`src/rtl/simon_pkg.sv`:
```
// simon_pkg
// Shared types and default sizing for the Simon game datapath. The sequence
// generator, the game FSM and seq_verify all import this package so that the
// button count and maximum round length agree everywhere.
//
// Contents:
//   DEFAULT_NUM_BUTTONS  number of buttons / colours
//   DEFAULT_MAX_LEN      longest round the segment store can hold
//   fail_reason_e        why a round was failed (reported to the game FSM)
//   verify_state_e       state encoding of the seq_verify FSM
package simon_pkg;

   localparam int DEFAULT_NUM_BUTTONS = 4;
   localparam int DEFAULT_MAX_LEN     = 32;

   typedef enum logic [2:0] {
      REASON_NONE    = 3'd0,
      REASON_WRONG   = 3'd1,
      REASON_MULTI   = 3'd2,
      REASON_TIMEOUT = 3'd3,
      REASON_BAD_LEN = 3'd4
   } fail_reason_e;

   typedef enum logic [1:0] {
      IDLE         = 2'd0,
      WAIT_PRESS   = 2'd1,
      WAIT_RELEASE = 2'd2,
      RESULT       = 2'd3
   } verify_state_e;

endpackage

```
`src/rtl/seq_verify_press_detect.sv`:
```
// press_detect
// Turns the debounced button levels into per-cycle press events for the
// sequence verifier.
//
// Ports:
//   clk, rst      clock and asynchronous active-high reset
//   player_input  debounced button levels, one bit per button
//   rise          buttons that went from released to pressed this cycle
//   single_rise   exactly one new press and no other button held
//   multi         several new presses at once, or a new press while another
//                 button is still held
//   press_idx     index of the lowest rising button (meaningful with single_rise)
module press_detect #(
   parameter int NUM_BUTTONS = simon_pkg::DEFAULT_NUM_BUTTONS,
   parameter int IDX_W       = $clog2(NUM_BUTTONS)
) (
   input  logic                   clk,
   input  logic                   rst,
   input  logic [NUM_BUTTONS-1:0] player_input,
   output logic [NUM_BUTTONS-1:0] rise,
   output logic                   single_rise,
   output logic                   multi,
   output logic [IDX_W-1:0]       press_idx
);

   localparam int CNT_W = $clog2(NUM_BUTTONS + 1);

   logic [NUM_BUTTONS-1:0] prevInput;
   logic [CNT_W-1:0]       riseCount;
   logic                   heldOther;

   // Remember last cycle's levels so a press is seen exactly once, on the
   // cycle its level first goes high. A button already held when a round
   // begins therefore never produces a rise until it is released and pressed
   // again.
   always_ff @(posedge clk or posedge rst) begin
      if (rst) begin
         prevInput <= '0;
      end else begin
         prevInput <= player_input;
      end
   end

   // Classify this cycle's activity. A press only counts as clean when it is
   // the only rising bit and nothing else is being held down; any other
   // combination with at least one rise is a multi-press.
   always_comb begin
      rise      = player_input & ~prevInput;
      heldOther = |(player_input & ~rise);
      riseCount = '0;
      press_idx = '0;
      for (int i = NUM_BUTTONS - 1; i >= 0; i--) begin
         riseCount = riseCount + CNT_W'(rise[i]);
         if (rise[i]) begin
            press_idx = IDX_W'(i);
         end
      end
      multi       = (riseCount > CNT_W'(1)) || ((riseCount != '0) && heldOther);
      single_rise = (riseCount == CNT_W'(1)) && !heldOther;
   end

endmodule

```
`src/rtl/seq_verify.sv`:
```
// seq_verify
// Walks the stored colour sequence of the current round one press at a time,
// compares each debounced press against the expected colour and reports a
// single-cycle pass or fail pulse (with a reason) to the game FSM.
//
// Ports:
//   clk, rst      clock and asynchronous active-high reset
//   start         pulse: begin verifying a round (ignored while busy)
//   abort         synchronous return to IDLE without a result pulse
//   round_len     presses in this round, sampled on an accepted start
//   segment       expected colour index for every step, stable while busy
//   player_input  debounced button levels
//   busy          round in progress (through the result cycle)
//   pass, fail    one-cycle result pulses
//   fail_reason   fail_reason_e of the last failure, held until next start
//   step          index of the press currently expected
//
// Build option: define VERIFY_TIMEOUT_EN to fail a round with TIMEOUT after
// TIMEOUT_CYCLES idle cycles in WAIT_PRESS. Without it the verifier waits
// indefinitely for each press and TIMEOUT_CYCLES has no effect.
module seq_verify
   import simon_pkg::*;
#(
   parameter int NUM_BUTTONS    = DEFAULT_NUM_BUTTONS,
   parameter int MAX_LEN        = DEFAULT_MAX_LEN,
   parameter int TIMEOUT_CYCLES = 500_000_000,
   localparam int IDX_W         = $clog2(NUM_BUTTONS),
   localparam int LEN_W         = $clog2(MAX_LEN + 1)
) (
   input  logic                          clk,
   input  logic                          rst,
   input  logic                          start,
   input  logic                          abort,
   input  logic [LEN_W-1:0]              round_len,
   input  logic [MAX_LEN-1:0][IDX_W-1:0] segment,
   input  logic [NUM_BUTTONS-1:0]        player_input,
   output logic                          busy,
   output logic                          pass,
   output logic                          fail,
   output logic [2:0]                    fail_reason,
   output logic [LEN_W-1:0]              step
);

   localparam int STEP_IDX_W = $clog2(MAX_LEN);

   verify_state_e          state;
   verify_state_e          nextState;
   fail_reason_e           reasonQ;
   fail_reason_e           nextReason;
   logic [LEN_W-1:0]       lenQ;
   logic [LEN_W-1:0]       nextLen;
   logic [LEN_W-1:0]       nextStep;
   logic                   nextPass;
   logic                   nextFail;
   logic                   badLen;
   logic                   timeoutHit;
   logic [STEP_IDX_W-1:0]  stepIdx;
   logic [NUM_BUTTONS-1:0] rise;
   logic                   singleRise;
   logic                   multiPress;
   logic [IDX_W-1:0]       pressIdx;

   press_detect #(
      .NUM_BUTTONS (NUM_BUTTONS),
      .IDX_W       (IDX_W)
   ) u_press_detect (
      .clk          (clk),
      .rst          (rst),
      .player_input (player_input),
      .rise         (rise),
      .single_rise  (singleRise),
      .multi        (multiPress),
      .press_idx    (pressIdx)
   );

   assign stepIdx = step[STEP_IDX_W-1:0];

   // A round length of zero, or longer than the segment store, can never be
   // played; it is rejected straight away. The comparison is unsigned so any
   // encoding above MAX_LEN is caught.
   assign badLen = (round_len == '0) || (round_len > LEN_W'(MAX_LEN));

`ifdef VERIFY_TIMEOUT_EN
   localparam int TIMER_W = (TIMEOUT_CYCLES > 2) ? $clog2(TIMEOUT_CYCLES) : 1;

   logic [TIMER_W-1:0] timer;

   // Idle-press timer. It restarts whenever the FSM enters a waiting state
   // and only advances while waiting for a press, so time spent holding a
   // button down never counts against the player.
   always_ff @(posedge clk or posedge rst) begin
      if (rst) begin
         timer <= '0;
      end else if (nextState != state) begin
         timer <= '0;
      end else if (state == WAIT_PRESS) begin
         timer <= timer + TIMER_W'(1);
      end
   end

   assign timeoutHit = (timer == TIMER_W'(TIMEOUT_CYCLES - 1));
`else
   logic unusedTimeout;

   // Without the timeout build the verifier waits forever for each press.
   assign timeoutHit    = 1'b0;
   assign unusedTimeout = (TIMEOUT_CYCLES == 0);
`endif

   // Next-state and result decode. Abort overrides everything, including a
   // simultaneous start. In WAIT_PRESS a detected press takes priority over
   // the timeout firing in the same cycle. Pass/fail are decided here and
   // registered so they appear during the RESULT cycle.
   always_comb begin
      nextState  = state;
      nextReason = reasonQ;
      nextLen    = lenQ;
      nextStep   = step;
      nextPass   = 1'b0;
      nextFail   = 1'b0;
      if (abort) begin
         nextState = IDLE;
      end else begin
         case (state)
            IDLE: begin
               if (start) begin
                  nextLen    = round_len;
                  nextStep   = '0;
                  nextReason = REASON_NONE;
                  if (badLen) begin
                     nextState  = RESULT;
                     nextFail   = 1'b1;
                     nextReason = REASON_BAD_LEN;
                  end else begin
                     nextState = WAIT_PRESS;
                  end
               end
            end
            WAIT_PRESS: begin
               if (multiPress) begin
                  nextState  = RESULT;
                  nextFail   = 1'b1;
                  nextReason = REASON_MULTI;
               end else if (singleRise) begin
                  if (pressIdx == segment[stepIdx]) begin
                     nextState = WAIT_RELEASE;
                  end else begin
                     nextState  = RESULT;
                     nextFail   = 1'b1;
                     nextReason = REASON_WRONG;
                  end
               end else if (timeoutHit) begin
                  nextState  = RESULT;
                  nextFail   = 1'b1;
                  nextReason = REASON_TIMEOUT;
               end
            end
            WAIT_RELEASE: begin
               if (rise != '0) begin
                  nextState  = RESULT;
                  nextFail   = 1'b1;
                  nextReason = REASON_MULTI;
               end else if (player_input == '0) begin
                  if (step == lenQ - LEN_W'(1)) begin
                     nextState = RESULT;
                     nextPass  = 1'b1;
                  end else begin
                     nextStep  = step + LEN_W'(1);
                     nextState = WAIT_PRESS;
                  end
               end
            end
            RESULT: begin
               nextState = IDLE;
            end
            default: begin
               nextState = IDLE;
            end
         endcase
      end
   end

   // State and output registers. busy follows the next state so it rises the
   // cycle after an accepted start and falls the cycle after RESULT. A reset
   // at any point returns everything to idle without a result pulse.
   always_ff @(posedge clk or posedge rst) begin
      if (rst) begin
         state   <= IDLE;
         reasonQ <= REASON_NONE;
         lenQ    <= '0;
         step    <= '0;
         busy    <= 1'b0;
         pass    <= 1'b0;
         fail    <= 1'b0;
      end else begin
         state   <= nextState;
         reasonQ <= nextReason;
         lenQ    <= nextLen;
         step    <= nextStep;
         busy    <= (nextState != IDLE);
         pass    <= nextPass;
         fail    <= nextFail;
      end
   end

   assign fail_reason = reasonQ;

endmodule

```
`config.mk`:
```
export PLATFORM = asap7
export DESIGN_NAME = seq_verify
export DESIGN_NICKNAME = d
export VERILOG_FILES = /design/src/rtl/simon_pkg.sv /design/src/rtl/seq_verify_press_detect.sv /design/src/rtl/seq_verify.sv
export SDC_FILE = /design/constraint.sdc
export NUM_CORES = 1
export LEC_CHECK = 0
export BUFFER_PORTS_ARGS = -buffer_cell BUFx4_ASAP7_75t_R
export CAP_MARGIN = 20
export CORE_MARGIN = 1.5
export CORE_UTILIZATION = 30
export CORNER = BC
export CTS_CLUSTER_SIZE = 28
export DETAILED_ROUTE_END_ITERATION = 12
export PLACE_DENSITY = 0.61
export SYNTH_ARGS = -nofsm -noshare
export SYNTH_HDL_FRONTEND = slang
export SYNTH_SLANG_ARGS = --single-unit
```
`constraint.sdc`:
```
# times in ps, capacitances in fF
create_clock -name clk -period 329 [get_ports clk]
set_input_delay 16.45 -clock clk [delete_from_list [all_inputs] [get_ports clk]]
set_output_delay 16.45 -clock clk [all_outputs]
set_load 0.5 [all_outputs]
```
`asap7_excerpts/config.mk`:
```
# From asap7/config.mk (excerpt)
# The design's config.mk overrides what is set with ?=.
export DONT_USE_CELLS          = *x1p*_ASAP7* *xp*_ASAP7*
export DONT_USE_CELLS          += SDF* ICG*
export MIN_ROUTING_LAYER       ?= M2
export MIN_CLK_ROUTING_LAYER   ?= M4
export MAX_ROUTING_LAYER       ?= M7
```
`asap7_excerpts/tech.lef`:
```
# From asap7/lef/asap7_tech_1x_201209.lef (excerpt)
LAYER M2
  TYPE ROUTING ;
  DIRECTION HORIZONTAL ;
  WIDTH 0.018 ;
  PITCH 0.045 0.036 ;
END M2
LAYER M3
  TYPE ROUTING ;
  DIRECTION VERTICAL ;
  PITCH 0.036 ;
  WIDTH 0.018 ;
END M3
LAYER M4
  TYPE ROUTING ;
  DIRECTION HORIZONTAL ;
  PITCH 0.048 ;
  WIDTH 0.024 ;
END M4
LAYER M5
  TYPE ROUTING ;
  DIRECTION VERTICAL ;
  PITCH 0.048 ;
  WIDTH 0.024 ;
END M5
LAYER M6
  TYPE ROUTING ;
  DIRECTION HORIZONTAL ;
  PITCH 0.064 ;
  WIDTH 0.032 ;
END M6
LAYER M7
  TYPE ROUTING ;
  DIRECTION VERTICAL ;
  PITCH 0.064 ;
  WIDTH 0.032 ;
  TYPE ROUTING ;
  DIRECTION VERTICAL ;
END M7
# From asap7/lef/asap7sc7p5t_28_R_1x_220121a.lef (excerpt)
SITE asap7sc7p5t
  CLASS CORE ;
  SIZE 0.054 BY 0.270 ;
END asap7sc7p5t
```
`asap7_excerpts/setRC.tcl`:
```
# From asap7/setRC.tcl (excerpt)
# kohm/um and fF/um, for estimates until the routed wires are extracted.
set_layer_rc -layer M2 -resistance 4.62311E-02 -capacitance 1.84542E-01
set_layer_rc -layer M3 -resistance 3.63251E-02 -capacitance 1.53955E-01
set_layer_rc -layer M4 -resistance 2.03083E-02 -capacitance 1.89434E-01
set_layer_rc -layer M5 -resistance 1.93005E-02 -capacitance 1.71593E-01
set_layer_rc -layer M6 -resistance 1.18619E-02 -capacitance 1.76146E-01
set_layer_rc -layer M7 -resistance 1.25311E-02 -capacitance 1.47030E-01
set_wire_rc -signal -resistance 3.23151E-02 -capacitance 1.73323E-01
set_wire_rc -clock -resistance 5.13971E-02 -capacitance 1.44549E-01
```
`asap7_excerpts/cells.lib`:
```
/* Parts of the Liberty data used for synthesis and timing (excerpt, values as in the source).
   Cells: for some kinds of gate, the type with the most instances after synthesis (run 1). It also
   covers part of the worst setup path after synthesis (run 1). Some of that path's arcs have their
   delay table, with only the index points near the path's slews and loads. Where several tables fit
   an arc's edges, the slowest sets its delay; tables that set no delay on this path are left out.
   All files have the units and conditions of the first. Other cells, attributes and tables are
   omitted. */
/* asap7/lib/NLDM/asap7sc7p5t_AO_RVT_FF_nldm_211120.lib.gz */
library (asap7sc7p5t_AO_RVT_FF_nldm_211120) {
  delay_model : table_lookup;
  capacitive_load_unit (1,ff);
  leakage_power_unit : "1pW";
  time_unit : "1ps";
  voltage_unit : "1V";
  input_threshold_pct_fall : 50;
  input_threshold_pct_rise : 50;
  nom_temperature : 0;
  nom_voltage : 0.77;
  output_threshold_pct_fall : 50;
  output_threshold_pct_rise : 50;
  slew_lower_threshold_pct_fall : 10;
  slew_lower_threshold_pct_rise : 10;
  slew_upper_threshold_pct_fall : 90;
  slew_upper_threshold_pct_rise : 90;
  operating_conditions (PVT_0P77V_0C) {
    process : 1;
    temperature : 0;
    voltage : 0.77;
  }
  lu_table_template (delay_template_7x7_x1) {
    variable_1 : input_net_transition;
    variable_2 : total_output_net_capacitance;
  }
  cell (AO33x2_ASAP7_75t_R) {
    area : 0.1458;
    pin (Y) {
      direction : output;
      function : "(A1 * A2 * A3) + (B1 * B2 * B3)";
      max_capacitance : 92.16;
      timing () {
        related_pin : "A3";
        timing_sense : positive_unate;
        timing_type : combinational;
        when : "(A1 * A2 * B1 * !B2 * !B3)";
        cell_rise (delay_template_7x7_x1) {
          index_1 ("20, 40");
          index_2 ("1.44, 2.88");
          values ( \
            "25.0497, 28.1388", \
            "27.2322, 30.3778" \
          );
        }
      }
    }
    pin (A1) {
      direction : input;
      capacitance : 0.545852;
    }
    pin (A2) {
      direction : input;
      capacitance : 0.48147;
    }
    pin (A3) {
      direction : input;
      capacitance : 0.514887;
    }
    pin (B1) {
      direction : input;
      capacitance : 0.579361;
    }
    pin (B2) {
      direction : input;
      capacitance : 0.521092;
    }
    pin (B3) {
      direction : input;
      capacitance : 0.542474;
    }
  }
}
/* asap7/lib/NLDM/asap7sc7p5t_INVBUF_RVT_FF_nldm_220122.lib.gz */
library (asap7sc7p5t_INVBUF_RVT_FF_nldm_211120) {
  lu_table_template (delay_template_7x7_x1) {
    variable_1 : input_net_transition;
    variable_2 : total_output_net_capacitance;
  }
  cell (BUFx6f_ASAP7_75t_R) {
    area : 0.1458;
    pin (Y) {
      direction : output;
      function : "A";
      max_capacitance : 184.32;
      timing () {
        related_pin : "A";
        timing_sense : positive_unate;
        timing_type : combinational;
        cell_fall (delay_template_7x7_x1) {
          index_1 ("20, 40, 80, 160");
          index_2 ("5.76, 11.52");
          values ( \
            "18.0847, 20.795", \
            "22.59, 25.426", \
            "28.9333, 31.9833", \
            "37.8226, 41.1084" \
          );
        }
      }
    }
    pin (A) {
      direction : input;
      capacitance : 1.33316;
    }
  }
  cell (INVx1_ASAP7_75t_R) {
    area : 0.04374;
    leakage_power () {
      value : 32.6162;
    }
    pin (Y) {
      direction : output;
      function : "!A";
      max_capacitance : 46.08;
    }
    pin (A) {
      direction : input;
      capacitance : 0.683716;
    }
  }
}
/* asap7/lib/NLDM/asap7sc7p5t_OA_RVT_FF_nldm_211120.lib.gz */
library (asap7sc7p5t_OA_RVT_FF_nldm_211120) {
  lu_table_template (delay_template_7x7_x1) {
    variable_1 : input_net_transition;
    variable_2 : total_output_net_capacitance;
  }
  cell (OA211x2_ASAP7_75t_R) {
    area : 0.11664;
    leakage_power () {
      value : 109.87;
    }
    pin (Y) {
      direction : output;
      function : "(A1 * B * C) + (A2 * B * C)";
      max_capacitance : 92.16;
      timing () {
        related_pin : "B";
        timing_sense : positive_unate;
        timing_type : combinational;
        when : "(A1 * A2 * C)";
        cell_fall (delay_template_7x7_x1) {
          index_1 ("5, 10, 20");
          index_2 ("2.88, 5.76");
          values ( \
            "28.4498, 33.0229", \
            "30.0301, 34.6137", \
            "33.1619, 37.7473" \
          );
        }
      }
    }
    pin (A1) {
      direction : input;
      capacitance : 0.541166;
    }
    pin (A2) {
      direction : input;
      capacitance : 0.570419;
    }
    pin (B) {
      direction : input;
      capacitance : 0.437017;
    }
    pin (C) {
      direction : input;
      capacitance : 0.447261;
    }
  }
}
/* asap7/lib/NLDM/asap7sc7p5t_SIMPLE_RVT_FF_nldm_211120.lib.gz */
library (asap7sc7p5t_SIMPLE_RVT_FF_nldm_250407) {
  lu_table_template (delay_template_7x7) {
    variable_1 : input_net_transition;
    variable_2 : total_output_net_capacitance;
  }
  cell (AND2x2_ASAP7_75t_R) {
    area : 0.08748;
    cell_leakage_power : 91.3895;
    leakage_power () {
      value : 91.3895;
    }
    pin (Y) {
      direction : output;
      function : "(A * B)";
      max_capacitance : 92.16;
    }
    pin (A) {
      direction : input;
      capacitance : 0.565527;
    }
    pin (B) {
      direction : input;
      capacitance : 0.577011;
    }
  }
  cell (NAND2x1_ASAP7_75t_R) {
    area : 0.08748;
    cell_leakage_power : 73.0228;
    leakage_power () {
      value : 73.0228;
    }
    pin (Y) {
      direction : output;
      function : "(!A) + (!B)";
      max_capacitance : 46.08;
      timing () {
        related_pin : "B";
        timing_sense : negative_unate;
        timing_type : combinational;
        cell_rise (delay_template_7x7) {
          index_1 ("5, 10, 20, 40");
          index_2 ("0.72, 1.44");
          values ( \
            "6.22961, 8.31209", \
            "7.80387, 9.91639", \
            "10.0462, 12.84", \
            "13.3297, 16.99" \
          );
        }
      }
    }
    pin (A) {
      direction : input;
      capacitance : 1.07898;
    }
    pin (B) {
      direction : input;
      capacitance : 1.08055;
    }
  }
  cell (OR2x2_ASAP7_75t_R) {
    area : 0.08748;
    pin (Y) {
      direction : output;
      function : "(A) + (B)";
      max_capacitance : 92.16;
      timing () {
        related_pin : "A";
        timing_sense : positive_unate;
        timing_type : combinational;
        cell_fall (delay_template_7x7) {
          index_1 ("5, 10, 20, 40");
          index_2 ("1.44, 2.88");
          values ( \
            "16.6202, 19.0773", \
            "17.8061, 20.2612", \
            "20.041, 22.4971", \
            "23.4809, 26.0188" \
          );
        }
      }
    }
    pin (A) {
      direction : input;
      capacitance : 0.574119;
    }
    pin (B) {
      direction : input;
      capacitance : 0.572042;
    }
  }
}
/* asap7/lib/NLDM/asap7sc7p5t_SEQ_RVT_FF_nldm_220123.lib */
library (asap7sc7p5t_SEQ_RVT_FF_nldm_220123) {
  cell (DFFASRHQNx1_ASAP7_75t_R) {
    area : 0.37908;
    leakage_power () {
      value : 190.671;
    }
    pin (QN) {
      direction : output;
      function : "IQN";
      max_capacitance : 46.08;
    }
    pin (CLK) {
      direction : input;
      capacitance : 0.503152;
    }
    pin (D) {
      direction : input;
      capacitance : 0.623429;
    }
    pin (RESETN) {
      direction : input;
      capacitance : 0.802909;
    }
    pin (SETN) {
      direction : input;
      capacitance : 1.16446;
    }
    ff (IQN,IQNN) {
      clear : "!SETN";
      clocked_on : "CLK";
      next_state : "!D";
      preset : "!RESETN";
    }
  }
}
```
== Word level (Yosys, flattened, before mapping) ==
Cells that the tools add are included.
Widths: inputs -> output; s select.

* Bits in latches: 0
* Word-level logic and storage cells: 92
* Output and inout bits: 12
* Input bits: 78
* RAM bits: 0
* Register bits after elaboration: 24
* Memory bits (read-only): 0
* Memories kept: 0

* Add/subtract/negate cells: 5
* Reduce and logical (&&, ||, !) cells: 17
* Div/mod/pow operators: 0
* Mux-type cells: 41
* Equality and inequality tests: 13
* Multiply operators: 0
* Shift-type cells: 0
* Bitwise gates (word level): 5
* Magnitude comparators: 3

{| class="wikitable"
|+ Operator list
! operator !! count
|-
| $mux 2 || 13
|-
| $mux 6 || 4
|-
| $mux 3 || 6
|-
| $mux 1 || 13
|-
| $pmux 6 s2 || 1
|-
| $reduce_and 6->1 || 2
|-
| $bmux 2 s5 || 1
|-
| $ne 2x2->1 const B || 5
|-
| $pmux 3 s3 || 1
|-
| $and 4x4->4 || 2
|-
| $not 4->4 || 2
|-
| $pmux 2 s4 || 1
|-
| $add 3x1->3 || 2
|-
| $add 6x1->6 const B || 1
|-
| $eq 6x6->1 || 1
|-
| $gt 6x6->1 const B || 1
|-
| $logic_not 6->1 || 1
|-
| $lt 5x6->1 const B || 1
|-
| $ne 3x3->1 const B || 2
|-
| $reduce_bool 3->1 || 2
|-
| $sub 6x1->6 const B || 1
|-
| $eq 2x2->1 const B || 2
|-
| $logic_not 4->1 || 1
|-
| $reduce_bool 2->1 || 2
|-
| other kinds (14) || 16
|}

== Logic depth before layout (Yosys ltp) ==
Gate-level depths: netlist (run 1).

* Depth after elaboration: 13
* Gate-level depth with buffers: 9

== By module ==
From an unflattened synthesis (run 1), not the netlist that was laid out.

* Cell total of the unflattened synthesis: 304
* Area, all modules: 36.887 um^2

{| class="wikitable"
|+ By module, submodules not included
! module !! seq. area each (um^2) !! area each (um^2) !! times used !! cells an instance
|-
| seq_verify || 7.582 || 32.718 || 1 || 272
|-
| press_detect || 1.516 || 4.170 || 1 || 32
|}

== Worst setup path before layout (run 1) ==
OpenSTA, ideal clock, no wires.

* Path kind: register -> register
* From: register step[0]
* To: register fail
* Period minus slack after synthesis: 244.8 ps
* Required time: 314.1 ps
* Path buffers: 1
* Stages on the path, launching flop included: 10
* Path slack: 84.2 ps
* Data arrival time: 229.9 ps
* Cells stage by stage: DFFASRHQNx1 -> BUFx6f -> OR2x2 -> OAI21x1 -> AOI211x1 -> AO221x1 -> AO21x1 -> OA211x2 -> NAND2x1 -> AO33x2

* Word-level cells in the longest chain between the ends: 8

{| class="wikitable"
|+ Ends and longest elaborated chain
! what !! RTL line !! RTL
|-
| start, declared || seq_verify.sv:41 || <nowiki>output logic [LEN_W-1:0] step</nowiki>
|-
| start signal, assigned || seq_verify.sv:199 || <nowiki>step <= nextStep;</nowiki>
|-
| $bmux 2 s5 || seq_verify.sv:145 || <nowiki>if (pressIdx == segment[stepIdx]) begin</nowiki>
|-
| $mux 2 (implied by the code) || seq_verify.sv:145 ||
|-
| $eq 2x2->1 || seq_verify.sv:145 ||
|-
| $mux 1 || seq_verify.sv:145 ||
|-
| $mux 1 || seq_verify.sv:144 || <nowiki>end else if (singleRise) begin</nowiki>
|-
| $mux 1 || seq_verify.sv:140 || <nowiki>if (multiPress) begin</nowiki>
|-
| $pmux 1 s3 || seq_verify.sv:124 || <nowiki>case (state)</nowiki>
|-
| $mux 1 || seq_verify.sv:121 || <nowiki>if (abort) begin</nowiki>
|-
| named net nextFail || seq_verify.sv:54 || <nowiki>logic nextFail;</nowiki>
|-
| end signal, assigned || seq_verify.sv:202 || <nowiki>fail <= nextFail;</nowiki>
|-
| end, declared || seq_verify.sv:39 || <nowiki>output logic fail,</nowiki>
|}

The timed path passes the listed nets, and every way through them passes these cells. The select of a mux whose other input is x is not followed.
A chain may end at the register's enable or synchronous reset.

== Final worst setup path (run 1) ==
Same ends and word-level chain as after synthesis.

== Cells and area after synthesis (run 1), for the excerpt's cell types ==
{| class="wikitable"
|+ Instances and area
! cell !! count !! area of all instances (um^2)
|-
| INVx1 || 46 || 2.012
|-
| NAND2x1 || 39 || 3.412
|-
| OA211x2 || 31 || 3.616
|-
| DFFASRHQNx1 || 24 || 9.098
|-
| AND2x2 || 12 || 1.050
|-
| OR2x2 || 8 || 0.700
|-
| BUFx6f || 5 || 0.729
|-
| AO33x2 || 1 || 0.146
|-
| types not in the excerpt (29) || 117 || 14.070
|-
| all cells || 283 || 34.832
|}

== Cell delays on the worst setup path before layout (run 1) ==
OpenSTA, ideal clock, no wires.

* Path kind: register -> register
* Clock arrival at the launching flip-flop: 0.0 ps

{| class="wikitable"
|+ Arcs
! cell !! pins !! edges !! input transition (ps) !! fanout !! load (fF) !! cell delay (ps) !! output arrival (ps)
|-
| DFFASRHQNx1 || CLK->QN || rise->fall || 0.0 || 5 || 7.27 || 58.9 || 58.9
|-
| BUFx6f || A->Y || fall->fall || 47.4 || 10 || 9.51 || 25.6 || 84.6
|-
| OR2x2 || A->Y || fall->fall || 12.8 || 1 || 1.38 || 18.3 || 102.9
|-
| OAI21x1 || B->Y || fall->rise || 7.9 || 1 || 0.98 || 5.7 || 108.6
|-
| AOI211x1 || A2->Y || rise->fall || 12.9 || 1 || 0.53 || 13.0 || 121.6
|-
| AO221x1 || B2->Y || fall->fall || 15.7 || 2 || 1.95 || 26.6 || 148.1
|-
| AO21x1 || A1->Y || fall->fall || 14.7 || 1 || 0.43 || 16.2 || 164.3
|-
| OA211x2 || B->Y || fall->fall || 6.0 || 5 || 4.48 || 31.3 || 195.6
|-
| NAND2x1 || B->Y || fall->rise || 18.7 || 2 || 1.03 || 10.9 || 206.6
|-
| AO33x2 || A3->Y || rise->rise || 20.6 || 1 || 0.62 || 23.4 || 229.9
|}

* Data arrival time: 229.9 ps
* Required time: 314.1 ps
* Path slack: 84.2 ps

==> out/summary.md, run 1 <==
The count of nets left with antenna violations once routing finished came out at 0. The number of I/O port buffers was 89. The die boundary width is 13.78 um, and the number of buffers inserted by post-CTS setup repair is 0. The number of placed I/O pins was 90; the area of the core region was 113.2 um2. Leaving out fill and tap cells, the most frequent cells in the layout are BUFx4_ASAP7_75t_R, INVx1_ASAP7_75t_R, NAND2x1_ASAP7_75t_R. Setup repair after global routing left no endpoint under its margin. After technology mapping, the gate count stands at 283. From bottom edge to top edge, the die measures 13.78 um. The repair_antennas step left the layout with diodes totalling 0.

For this run, the post-layout net count is 481. The run gives 1 as the warning count from the yosys run. Timing would allow up to 3.625 GHz.

Clock tree synthesis selected as its root buffer the cell BUFx4_ASAP7_75t_R. The tools report the critical path launch point type as a flip-flop. The worst setup path is captured at a flip-flop.

The die area was 189.8 um2. For the total count of max-transition violations in the final report, the log shows 0. The tools report the violation count after the first detailed-route iteration as 83. The flip-flop and latch count after synthesis came out at 24. The logs give 1 for the number of levels in the clock H-tree and 0 for the number of endpoints failing setup at the final stage. The max-capacitance violation count was 0; the clock sink total was 24.

The tools report the total length of routed wires as 898 um. After filler insertion, the fill cell instance count of the layout stands at 617. At the worst endpoint, the arrival time is 303 ps. For this run, the detailed router's first-pass iteration total came to 4. Detailed-route wire length per cell: 1.871 um. In this run the deepest clock path goes through 2 buffers.

The tools report the post-cts resize count as 0. Clock-pin slew was measured on the worst setup and hold paths at 21 ps. The maximum resistive drop on vdd was 5.357 mV; the time the worst path needs with I/O delays and setup was 275.8 ps.

The HPWL reported at the end of detailed placement was 750.9 um. TritonCTS built the clock tree. The maximum fanout along the worst path was 38. For the pin with the worst max-slew slack, the measured transition is 152.3 ps.

The share of the clock period used by the worst path works out to 83.84%. The weighted congestion reported at the end of routability-driven placement was 0.5346. Dividing the detail-routed via count by the number of cells gives 6.319. For the number of global-route vias before repair, the log shows 2951. The number of clock buffers added by TritonCTS is 3.

The run gives 1427 um as the global-route wire length before repair. Entering global routing, the biggest net connects 39 pins. Of the cells placed in the final design, the portion with a size suffix greater than 1 is 46.27%. The run finished with clean final reports. The hold violation total from the final report was 0. The kind of critical path is reg -> reg. Summed over all cells, the static leakage comes to 26.59 nW.

The class of the tightest hold or removal check is in -> reg. The accumulated negative setup slack was 0 ps; the area added between synthesis and finish was 35.37%. Summing internal, switching and leakage power gives 0.6316 mW.

In this run the core area contains 39 standard-cell rows. Per-instance average area after synthesis: 0.1231 um2. The total power density per cell area came out at 13400 nW/um2. Summed over all layers, the global routing overflow is 0.

At the later pin of the worst-skew pair, clock insertion delay measures 41 ps. For this run, the total global-route usage over all layers was measured as 5.651%. The part of the Yosys area used for sequential elements was 26.12%; the worst-case clock skew was 2.850 ps.

The most frequent standard cell in the layout excluding fill and tap cells is BUFx4_ASAP7_75t_R. Via count: 3033. The netlist area before placement is 34.83 um2, and the normalized max-slew margin is 52.41%.

Data on the critical path is required at its endpoint by 356 ps. For this run, design rule violations remaining after detail routing come to 0. Synthesis instantiated 37 different standard cells from the library. Once the floorplan was initialized, standard cells occupied 30.78% of the core.
[flip-flops by register name, indices dropped and copies added, names as in the netlist]
signal / flops
lenQ: 6
step: 6
u_press_detect.prevInput: 4
fail_reason: 3
state: 2
busy: 1
fail: 1
pass: 1
[worst paths after layout]
check	from	endpoint	slack, ps	cells after the start
max reg2reg	step[0]	fail	53	9
max	step[0]	fail	53	9
min	round_len[0]	lenQ[0]	5	3
max in group asynchronous	rst	step[0]	289	2
min in group asynchronous	rst	lenQ[5]	17	2
min reg2reg	fail_reason[0]	fail_reason[0]	50	2
[repair_timing]
action                     4_1_cts  5_1_grt
setup endpoints to repair        0        0
hold buffers                    14        0
hold endpoints to repair        10        0
[power breakdown]
part	total, mW	internal (mW)	switching (mW)
Clock	0.0704	0.0357	0.0348
Combinational	0.386	0.210	0.175
Sequential	0.175	0.134	0.0419
[metrics by stage]
stage | cells | cell area (um2) | setup slack [ps] | hold slack (ps) | util, %
2_1_floorplan | 306 | 35.84 | 84.17 | 6.478 | -
3_3_place_gp | 462 | 45.65 | 63.08 | 25.03 | 40.34
3_5_place_dp | 462 | 45.65 | 59.71 | 25.49 | 40.34
4_1_cts | 480 | 47.15 | 56.14 | 4.223 | 41.67
5_1_grt | 480 | 47.15 | 44.62 | 3.802 | 41.67
6_report | 480 | 47.15 | 53.17 | 4.726 | 41.67
[worst max-delay path, stage by stage, from the launching register on]
cell and delay [ps]:
DFFASRHQNx1_ASAP7_75t_R 51, BUFx3_ASAP7_75t_R 39, NAND2x1_ASAP7_75t_R 20, OA211x2_ASAP7_75t_R 23
OAI21x1_ASAP7_75t_R 7, AO221x1_ASAP7_75t_R 26, AO21x1_ASAP7_75t_R 17, OA211x2_ASAP7_75t_R 32
NAND2x1_ASAP7_75t_R 12, AO33x2_ASAP7_75t_R 24
[final cells by class]
cell class / count / area (um2) / area share, %
multi-input combinational: 195 / 21.68 / 45.98
clock buffer: 4 / 0.4811 / 1.020
tie: 24 / 1.050 / 2.226
inverter: 49 / 2.202 / 4.669
sequential: 24 / 9.098 / 19.29
timing repair buffer: 106 / 10.37 / 21.99
tap: 78 / 2.274 / 4.824
[cell families after synthesis]
| group | Yosys count | share of synthesized area (%) |
|---|---|---|
| XOR/XNOR | 12 | 5.651 |
| other | 1 | 0.1256 |
| AND/OR/NAND/NOR | 90 | 23.82 |
| AO/OA/AOI/OAI | 93 | 32.78 |
| flip-flops | 24 | 26.12 |
| buffers and inverters | 63 | 11.51 |
[cell usage after synthesis]
master                   number  area, um2
BUFx6f_ASAP7_75t_R            5     0.7290
AO21x1_ASAP7_75t_R            5     0.4374
XNOR2x2_ASAP7_75t_R           7      1.123
AND2x2_ASAP7_75t_R           12      1.050
OR5x1_ASAP7_75t_R             1     0.1166
INVx3_ASAP7_75t_R             1    0.07290
TIEHIx1_ASAP7_75t_R           1    0.04374
INVx2_ASAP7_75t_R             2     0.1166
AO22x1_ASAP7_75t_R            2     0.2624
AND4x1_ASAP7_75t_R            5     0.5103
NOR3x1_ASAP7_75t_R            1     0.1604
AOI211x1_ASAP7_75t_R          8      1.400
NOR2x1_ASAP7_75t_R            4     0.3499
NAND3x1_ASAP7_75t_R           2     0.3208
OA21x2_ASAP7_75t_R           11      1.123
AO221x1_ASAP7_75t_R           5     0.7290
XNOR2x1_ASAP7_75t_R           3     0.5249
AOI21x1_ASAP7_75t_R           6     0.6998
OR3x1_ASAP7_75t_R             6     0.5249
INVx1_ASAP7_75t_R            46      2.012
AO32x1_ASAP7_75t_R            2     0.2333
OA211x2_ASAP7_75t_R          31      3.616
OR4x1_ASAP7_75t_R             1     0.1021
OR2x2_ASAP7_75t_R             8     0.6998
DFFASRHQNx1_ASAP7_75t_R      24      9.098
AND3x1_ASAP7_75t_R            9     0.7873
BUFx2_ASAP7_75t_R             4     0.2916
AND2x4_ASAP7_75t_R            1     0.1458
AND5x1_ASAP7_75t_R            1     0.1166
BUFx12f_ASAP7_75t_R           2     0.5249
OAI21x1_ASAP7_75t_R          19      2.216
OAI22x1_ASAP7_75t_R           1     0.1458
AOI221x1_ASAP7_75t_R          2     0.4082
BUFx3_ASAP7_75t_R             3     0.2624
AO33x2_ASAP7_75t_R            1     0.1458
NAND2x1_ASAP7_75t_R          39      3.412
XOR2x2_ASAP7_75t_R            2     0.3208
[routing by layer]
| metal | track usage, % | wire, um | up-vias |
|---|---|---|---|
| M4 | 2.236 | 81 | 66 |
| M7 | 0 | 0 | - |
| M3 | 11.29 | 426 | 175 |
| M1 | - | - | 1185 |
| M2 | 11.27 | 316 | 1607 |
| M5 | 2.823 | 73 | 0 |
| M6 | 0 | 0 | 0 |
(Power assumes the default switching activity.)
==> inputs of run 2 (changes only) <==
--- a/config.mk
+++ b/config.mk
@@ -12,7 +12,7 @@
 export CORNER = BC
 export CTS_CLUSTER_SIZE = 28
 export DETAILED_ROUTE_END_ITERATION = 12
-export PLACE_DENSITY = 0.61
+export PLACE_DENSITY = 0.63
 export SYNTH_ARGS = -nofsm -noshare
 export SYNTH_HDL_FRONTEND = slang
 export SYNTH_SLANG_ARGS = --single-unit
==> constraint.sdc (replaced) <==
# times in ps, capacitances in fF
create_clock -name clk -period 250 [get_ports clk]
set_input_delay 12.5 -clock clk [delete_from_list [all_inputs] [get_ports clk]]
set_output_delay 12.5 -clock clk [all_outputs]
set_load 0.5 [all_outputs]
==> run 2 against run 1 <==
Compared with the run above: the run now ends with setup timing unresolved; non-clock buffer count up 17; final cell count up 3.5%; die area unchanged; setup slack worse by 55 ps; count of clock-buffer cells in the layout unchanged; sequential cell count unchanged; critical path depth up 1; core utilization up 2.2 points; total power up 42%; final area up 5.3%; routed wire length up 0.89%; clock skew about the same; critical path type unchanged; highest routed layer unchanged.
==> out/summary.md, run 2 (synthesis gave the netlist of run 1 again) <==
The logs give 498 (was 481) for the final-stage net count and 24 (unchanged) for the clock sink total. The overall power consumption came out at 0.8951 mW (was 0.6316 mW). The number of global-route vias before repair was 2974 (was 2951). The worst path buffer plus inverter count came out at 2 (was 1). The post-CTS clock slew at the launch and capture registers of the worst setup and hold paths came out at 21 ps (about the same). The checks that failed: setup timing. The logs give 0 (unchanged) for the overall overflow remaining after global route and 279 ps (was 356 ps) for the worst path required time.

The M2 routed wirelength after detailed routing was 314 um (was 316 um). The global-route wire length before repair came out at 1456 um (was 1427 um). The total power density per cell area was 18030 nW/um2 (was 13400 nW/um2). The logs give 9.098 um2 (unchanged) for the sequential cell area and 22.03 um2 (was 21.68 um2) for the multi-input gate area in the final layout. The leakage power of the design was 30.12 nW (was 26.59 nW); the overall die height was 13.78 um (unchanged). Maximum resistive drop on vdd: 9.065 mV (was 5.357 mV). Most frequent standard cell in the layout excluding fill and tap cells: BUFx4_ASAP7_75t_R (unchanged).

The total length of routed wires came out at 906 um (was 898 um). The kind of critical path was reg -> reg (unchanged). The tools report the worst endpoint data arrival time as 281 ps (was 303 ps). The delay of the slowest cell on the worst path came out at 44 ps (was 51 ps).

The number of standard cells in the final layout excluding fillers is 497 (was 480). The largest net degree at the start of global routing is 25 (was 39), and the pin slew with the least headroom to its limit is 148.3 ps (was 152.3 ps). The starting density of the core came out at 30.78% (unchanged).

The number of I/O port buffers is 89 (unchanged), and the share of the clock period used by the worst path is 100.8% (was 83.84%). The critical path launch point type was a flip-flop (unchanged). Setup repair after global routing could not meet its margin everywhere. Slowest stage cell on the critical path: DFFASRHQNx1_ASAP7_75t_R (unchanged). The hold violation total from the final report is 0 (unchanged), and the violation count after the first detailed-route iteration is 59 (was 83).

TritonCTS built the clock tree. The area of the core region is 113.2 um2 (unchanged), and the maximum fanout along the worst path is 20 (was 38). The run gives 0 (unchanged) as the number of routed nets with antenna violations. The cell count of the worst reg-to-reg path is 10 (was 9). The time the worst path needs with I/O delays and setup came out at 251.9 ps (was 275.8 ps). The tools report the number of placed I/O pins as 90 (unchanged). The clock root buffer master is BUFx4_ASAP7_75t_R (unchanged).

The DRC violation count after routing was 0 (unchanged); the flop-to-flop setup slack was -2 ps (was 53 ps). Row count: 39 (unchanged). The weighted congestion reported at the end of routability-driven placement was 0.5404 (was 0.5346); the fraction of layout instances using a drive strength above 1 was 49.88% (was 46.27%). The tools report the total count of max-transition violations in the final report as 0 (unchanged). The number of levels in the clock H-tree was 1 (unchanged); the normalized max-slew margin was 53.67% (was 52.41%). The tools report the total routing resource utilization after global routing as 5.776% (was 5.651%). The launch instance of the worst min-delay path was abort (was round_len[0]).

The HPWL reported at the end of detailed placement is 751 um (was 750.9 um). The worst flop-to-flop path startpoint was step[0] (unchanged). The tools report the max-capacitance violation count as 0 (unchanged). The run gives 98 um (was 81 um) as the wire length on M4.

Largest regs: lenQ: 6 flops, step: 6 flops, u_press_detect.prevInput: 4 flops (unchanged). The number of endpoints failing setup at the final stage is 1 (was 0). The number of cells traversed by the worst hold path was 3 (unchanged).

Crit-path cells: BUFx6f > BUFx12f > NAND2x1 > OA211x2 > AOI211x1 > AO221x1 > AO21x1 > OA211x2 > NAND2x1 > AO33x2 (was BUFx3 > NAND2x1 > OA211x2 > OAI21x1 > AO221x1 > AO21x1 > OA211x2 > NAND2x1 > AO33x2). Class of the tightest hold or removal check: in -> reg (unchanged). The nature of the critical path endpoint is a flip-flop (unchanged). The worst slack after detailed placement was -8.381 ps (was 59.71 ps); the routed length on M3 was 415 um (was 426 um).

Leading cell types in the layout, fill and taps excluded: BUFx4_ASAP7_75t_R, INVx1_ASAP7_75t_R, NAND2x1_ASAP7_75t_R (unchanged). The timing-limited maximum frequency was 3.969 GHz (was 3.625 GHz); the clock latency reported for the late side of the worst-skew pair was 41 ps (about the same). The number of vias per cell is 6.163 (was 6.319), and the count of filler cells inserted in the layout is 610 (was 617). CTS buffer count: 3 (unchanged). Cell count after placement: 472 (was 462). The final-layout worst hold slack is 0.6985 ps (was 4.726 ps), and the area added between synthesis and finish is 42.53% (was 35.37%). The endpoint of the most critical register-to-register path is fail (unchanged).

The run gives 3063 (was 3033) as the via count. Accumulated negative setup slack: -1.927 ps (was 0 ps). The tools report the worst hold path endpoint as state[1] (was lenQ[0]).

The detailed-route wire length per cell works out to 1.823 um (was 1.871 um). The number of diodes added for antenna fixing is 0 (unchanged), and the die area is 189.8 um2 (unchanged). The die boundary width works out to 13.78 um (unchanged). The flow ran to the end, but the final reports show violations. The post-route worst setup slack was -1.927 ps (was 53.17 ps); the first-pass detailed-route iteration total was 5 (was 4). The dominant delay contributor by cell family on the critical path is compound AO/OA/AOI/OAI gates (unchanged). The maximum clock insertion buffer count came out at 2 (unchanged). The worst-case clock skew came out at 2.874 ps (was 2.850 ps).
run 2: cell count changes in the layout (fill, tap and decap cells not counted):
cell | before | now
AND5x1_ASAP7_75t_R | 1 | 0
AND5x2_ASAP7_75t_R | 0 | 1
BUFx12f_ASAP7_75t_R | 0 | 2
BUFx3_ASAP7_75t_R | 3 | 13
BUFx4f_ASAP7_75t_R | 0 | 2
BUFx6f_ASAP7_75t_R | 0 | 3
INVx1_ASAP7_75t_R | 46 | 44
INVx2_ASAP7_75t_R | 2 | 3
INVx5_ASAP7_75t_R | 0 | 1
NAND2x1_ASAP7_75t_R | 39 | 36
NAND2x2_ASAP7_75t_R | 0 | 3
run 2: layout make-up:
class,instances,area share [%]
clock buffers,4,0.9692
inverters,49,4.581
multi-input cells,195,44.38
flip-flops and latches,24,18.33
well taps,78,4.581
tie cells,24,2.115
repair buffers,123,25.05
run 2: per-layer routing:
| layer | global-route usage (%) | part of all wire [%] | vias to the layer above |
|---|---|---|---|
| M6 | 0 | 0 | 0 |
| M2 | 11.78 | 35 | 1582 |
| M3 | 10.95 | 46 | 191 |
| M1 | - | - | 1220 |
| M4 | 2.831 | 11 | 70 |
| M5 | 2.823 | 8.5 | 0 |
| M7 | 0 | 0 | - |
run 2: stage by stage:
| stage | cell area, um2 | util (%) |
|---|---|---|
| floorplan | 35.84 | - |
| global placement | 46.64 | 41.22 |
| detailed placement | 46.64 | 41.22 |
| CTS | 48.83 | 43.15 |
| global route | 49.64 | 43.87 |
| finish | 49.64 | 43.87 |
run 2: power breakdown:
part / internal (mW) / leakage, nW / total [mW] / switching, mW
clock: 0.0470 / 0.381 / 0.0924 / 0.0455
combinational: 0.323 / 27.0 / 0.587 / 0.264
sequential: 0.176 / 2.70 / 0.216 / 0.0400
run 2: worst max path at each step:
stage / start / end / slack (ps) / cells after the start
global route: step[0] / fail / -7 / 10
finish: step[0] / fail / -2 / 10
global placement: step[0] / fail / -4 / 9
floorplan: step[0] / fail / 5 / 9
detailed placement: step[2] / fail / -8 / 8
CTS: lenQ[2] / step[5] / 0.2 / 8
run 2: timing repair:
| action | in CTS | in global routing |
|---|---|---|
| hold endpoints to repair | 10 | 0 |
| cloned | 2 | 0 |
| setup buffers | 3 | 2 |
| hold buffers | 14 | 0 |
| setup endpoints to repair | 7 | 7 |
| resized for setup | 7 | 12 |
| pin swaps | 0 | 20 |
run 2: worst min-delay path, stage by stage:
cell and delay [ps]:
BUFx4_ASAP7_75t_R 15, INVx1_ASAP7_75t_R 12, OA21x2_ASAP7_75t_R 16
==> inputs of run 3 (changes only) <==
--- a/config.mk
+++ b/config.mk
@@ -13,6 +13,7 @@
 export CTS_CLUSTER_SIZE = 28
 export DETAILED_ROUTE_END_ITERATION = 12
 export PLACE_DENSITY = 0.63
+export REMOVE_ABC_BUFFERS = 1
 export SYNTH_ARGS = -nofsm -noshare
 export SYNTH_HDL_FRONTEND = slang
 export SYNTH_SLANG_ARGS = --single-unit
==> run 3 against run 2 <==
Compared with the run above: the flow still finishes with violations (setup timing); clock skew rose by 0.20 ps; clock power rose by 2%; final cell count rose by 1.6%; routed wire length rose by 1.8%; global-route usage barely moved; via count rose by 0.75%; critical path depth did not move; total power rose by 1.9%; highest routed layer unchanged; core utilization rose by 0.40 points; sequential cell count did not move; die area did not move; combinational power rose by 3%.
==> out/summary.md, run 3 (synthesis gave the netlist of run 1 again) <==
Normalized max-slew margin: 52.49% (was 53.67%). The tools report the M4 layer usage reported by global route as 2.195% (was 2.831%). The kind of critical path was reg -> reg (unchanged).

The run gives 505 (was 497) as the number of standard cells in the final layout excluding fillers. The overall die height came out at 13.78 um (unchanged). The cell count after placement is 480 (was 472), and the part of the power in combinational logic is 66.2% (was 65.6%).

The global-route wire length before repair is 1446 um (was 1456 um), and the number of levels in the clock H-tree is 1 (unchanged). The number of placed I/O pins was 90 (unchanged); the total count of max-transition violations in the final report was 0 (unchanged). The proportion of power drawn by flip-flops and latches is 23.6% (was 24.1%).

The worst flop-to-flop path startpoint was step[0] (unchanged). The run gives 44.27% (was 43.87%) as the core occupancy in the finished layout. The internal power is 0.5644 mW (was 0.5457 mW). Post-CTS clock slew at the launch and capture registers of the worst setup and hold paths: 21 ps (about the same). Worst slack after detailed placement: -4.545 ps (was -8.381 ps). The leakage power of the design came out at 31.20 nW (was 30.12 nW). The number of diodes added for antenna fixing is 0 (unchanged). Number of cells traversed by the worst hold path: 3 (unchanged).

For the via count, the log shows 3086 (was 3063). Capturing element of the worst setup path: fail (unchanged). The M2 routing resource usage after global routing is 12.03% (was 11.78%), and the worst endpoint data arrival time is 287 ps (was 281 ps). For the area of the core region, the log shows 113.2 um2 (unchanged). The run gives 4 (was 1) as the number of endpoints failing setup at the final stage. The clock group share of total power was 10.3% (about the same); the timing-limited maximum frequency was 3.868 GHz (was 3.969 GHz). Number of global-route vias before repair: 2931 (was 2974). The row count is 39 (unchanged), and the number of vias per cell is 6.111 (was 6.163). The switching power as a share of total power works out to 38.11% (was 39.03%).

The number of routed nets with antenna violations was 0 (unchanged). TritonCTS built the clock tree. The tools report the CTS buffer count as 3 (unchanged).

The cell count of the worst reg-to-reg path is 10 (unchanged). The pin slew with the least headroom to its limit works out to 152.0 ps (was 148.3 ps). Clock root buffer master: BUFx4_ASAP7_75t_R (unchanged). Largest regs: lenQ: 6 flops, step: 6 flops, u_press_detect.prevInput: 4 flops (unchanged).

The run gives -8.550 ps (was -1.927 ps) as the post-route worst setup slack. Setup repair after global routing could not meet its margin everywhere. The die boundary width is 13.78 um (unchanged).

The nature of the critical path endpoint was a flip-flop (unchanged). Leading cell types in the layout, fill and taps excluded: BUFx4_ASAP7_75t_R, INVx1_ASAP7_75t_R, NAND2x1_ASAP7_75t_R (unchanged). The run gives 2 (unchanged) as the maximum clock insertion buffer count. The max-capacitance violation count came out at 0 (unchanged). The total power density per cell area works out to 18210 nW/um2 (was 18030 nW/um2).

Net load switching power: 0.3476 mW (was 0.3493 mW). The tools report the worst setup path startpoint as step[0] (unchanged). The run gives 0.5285 (was 0.5404) as the weighted congestion reported at the end of routability-driven placement. The logs give 3.076 ps (was 2.874 ps) for the worst-case clock skew and 0 (unchanged) for the overall overflow remaining after global route. The flow ran to the end, but the final reports show violations. For the M3 layer usage reported by global route, the log shows 11.28% (was 10.95%).

Highest-utilization routing layer at the global route stage: M2 (unchanged). Endpoint of the most critical register-to-register path: fail (unchanged). The clock sink total is 24 (unchanged). The most frequent standard cell in the layout excluding fill and tap cells was BUFx4_ASAP7_75t_R (unchanged). The largest net degree at the start of global routing came out at 25 (unchanged).

The maximum resistive drop on vdd came out at 7.208 mV (was 9.065 mV). The flop-to-flop setup slack was -9 ps (was -2 ps); the area added between synthesis and finish was 43.82% (was 42.53%). The tools report the total length of routed wires as 922 um (was 906 um). Die area: 189.8 um2 (unchanged). The time the worst path needs with I/O delays and setup was 258.6 ps (was 251.9 ps). Class of the tightest hold or removal check: in -> reg (unchanged).

The detailed-route wire length per cell is 1.826 um (was 1.823 um). The fraction of layout instances using a drive strength above 1 was 49.65% (was 49.88%). The maximum fanout along the worst path was 7 (was 20); the number of I/O port buffers was 89 (unchanged). The critical path launch point type is a flip-flop (unchanged). The final-layout worst hold slack was 0.5019 ps (was 0.6985 ps); the accumulated negative setup slack was -26.36 ps (was -1.927 ps). The final-stage net count was 506 (was 498); the DRC violation count after routing was 0 (unchanged). The starting density of the core is 30.78% (unchanged). The violation count after the first detailed-route iteration was 102 (was 59); the worst path required time was 278 ps (was 279 ps). The HPWL reported at the end of detailed placement was 759.7 um (was 751 um). The first-pass detailed-route iteration total is 5 (unchanged).

Total routing resource utilization after global routing: 5.743% (was 5.776%). The clock latency reported for the late side of the worst-skew pair came out at 41 ps (about the same). The tools report the hold violation total from the final report as 0 (unchanged). Violations in the final reports: setup timing (unchanged). The share of the clock period used by the worst path works out to 103.4% (was 100.8%).
==> run 3: cell type report <==
cell class	instances	area, um2
fill	619	63.06
multi-input combinational	195	21.74
timing repair buffer	131	13.21
sequential	24	9.098
tap	78	2.274
inverter	49	2.245
tie	24	1.050
clock buffer	4	0.4811
==> run 3: repair_timing <==
action | 4_1_cts | 5_1_grt
gates resized for setup | 3 | 4
endpoints found under the setup margin | 6 | 7
hold buffers | 14 | 0
pin swaps | 0 | 6
cloned | 1 | 1
setup buffers | 2 | 3
hold endpoints to repair | 10 | 0
==> run 3: worst max-delay path, cell delays in order (launching register included) <==
cell and delay, ps:
DFFASRHQNx1_ASAP7_75t_R 53, BUFx6f_ASAP7_75t_R 22, BUFx12f_ASAP7_75t_R 16, NAND2x1_ASAP7_75t_R 9, OA211x2_ASAP7_75t_R 20, OAI21x1_ASAP7_75t_R 8, AO221x1_ASAP7_75t_R 27, AO21x1_ASAP7_75t_R 16
OA211x2_ASAP7_75t_R 32, NAND2x1_ASAP7_75t_R 12, AO33x2_ASAP7_75t_R 24
==> run 3: metrics by stage <==
step	instance area [um2]	total power, mW
final	50.10	0.9121
after global placement	47.63	0.7854
after detailed placement	47.63	0.7879
after global routing	50.10	0.9474
after CTS	49.53	0.8963
after floorplan	34.03	0.6268
==> run 3: how the worst min path moves through the flow <==
| stage | startpoint | endpoint |
|---|---|---|
| after floorplan | player_input[0] | u_press_detect.prevInput[0] |
| after global placement | player_input[2] | u_press_detect.prevInput[2] |
| after detailed placement | player_input[2] | u_press_detect.prevInput[2] |
| after CTS | player_input[2] | u_press_detect.prevInput[2] |
| after global routing | round_len[4] | lenQ[4] |
| final | player_input[2] | u_press_detect.prevInput[2] |
==> run 3: power by group through the flow <==
stage | clock, mW | combinational [mW] | sequential (mW)
4_1_cts | 0.0942 | 0.586 | 0.216
2_1_floorplan | 0 | 0.376 | 0.251
3_5_place_dp | 0 | 0.569 | 0.219
6_report | 0.0938 | 0.603 | 0.215
5_1_grt | 0.0974 | 0.631 | 0.219
3_3_place_gp | 0 | 0.566 | 0.219
==> run 3: routing by layer <==
layer,wire [um],share of wire (%)
M5,67,7.3
M7,0,0
M2,342,37
M4,73,7.9
M3,438,48
M6,0,0
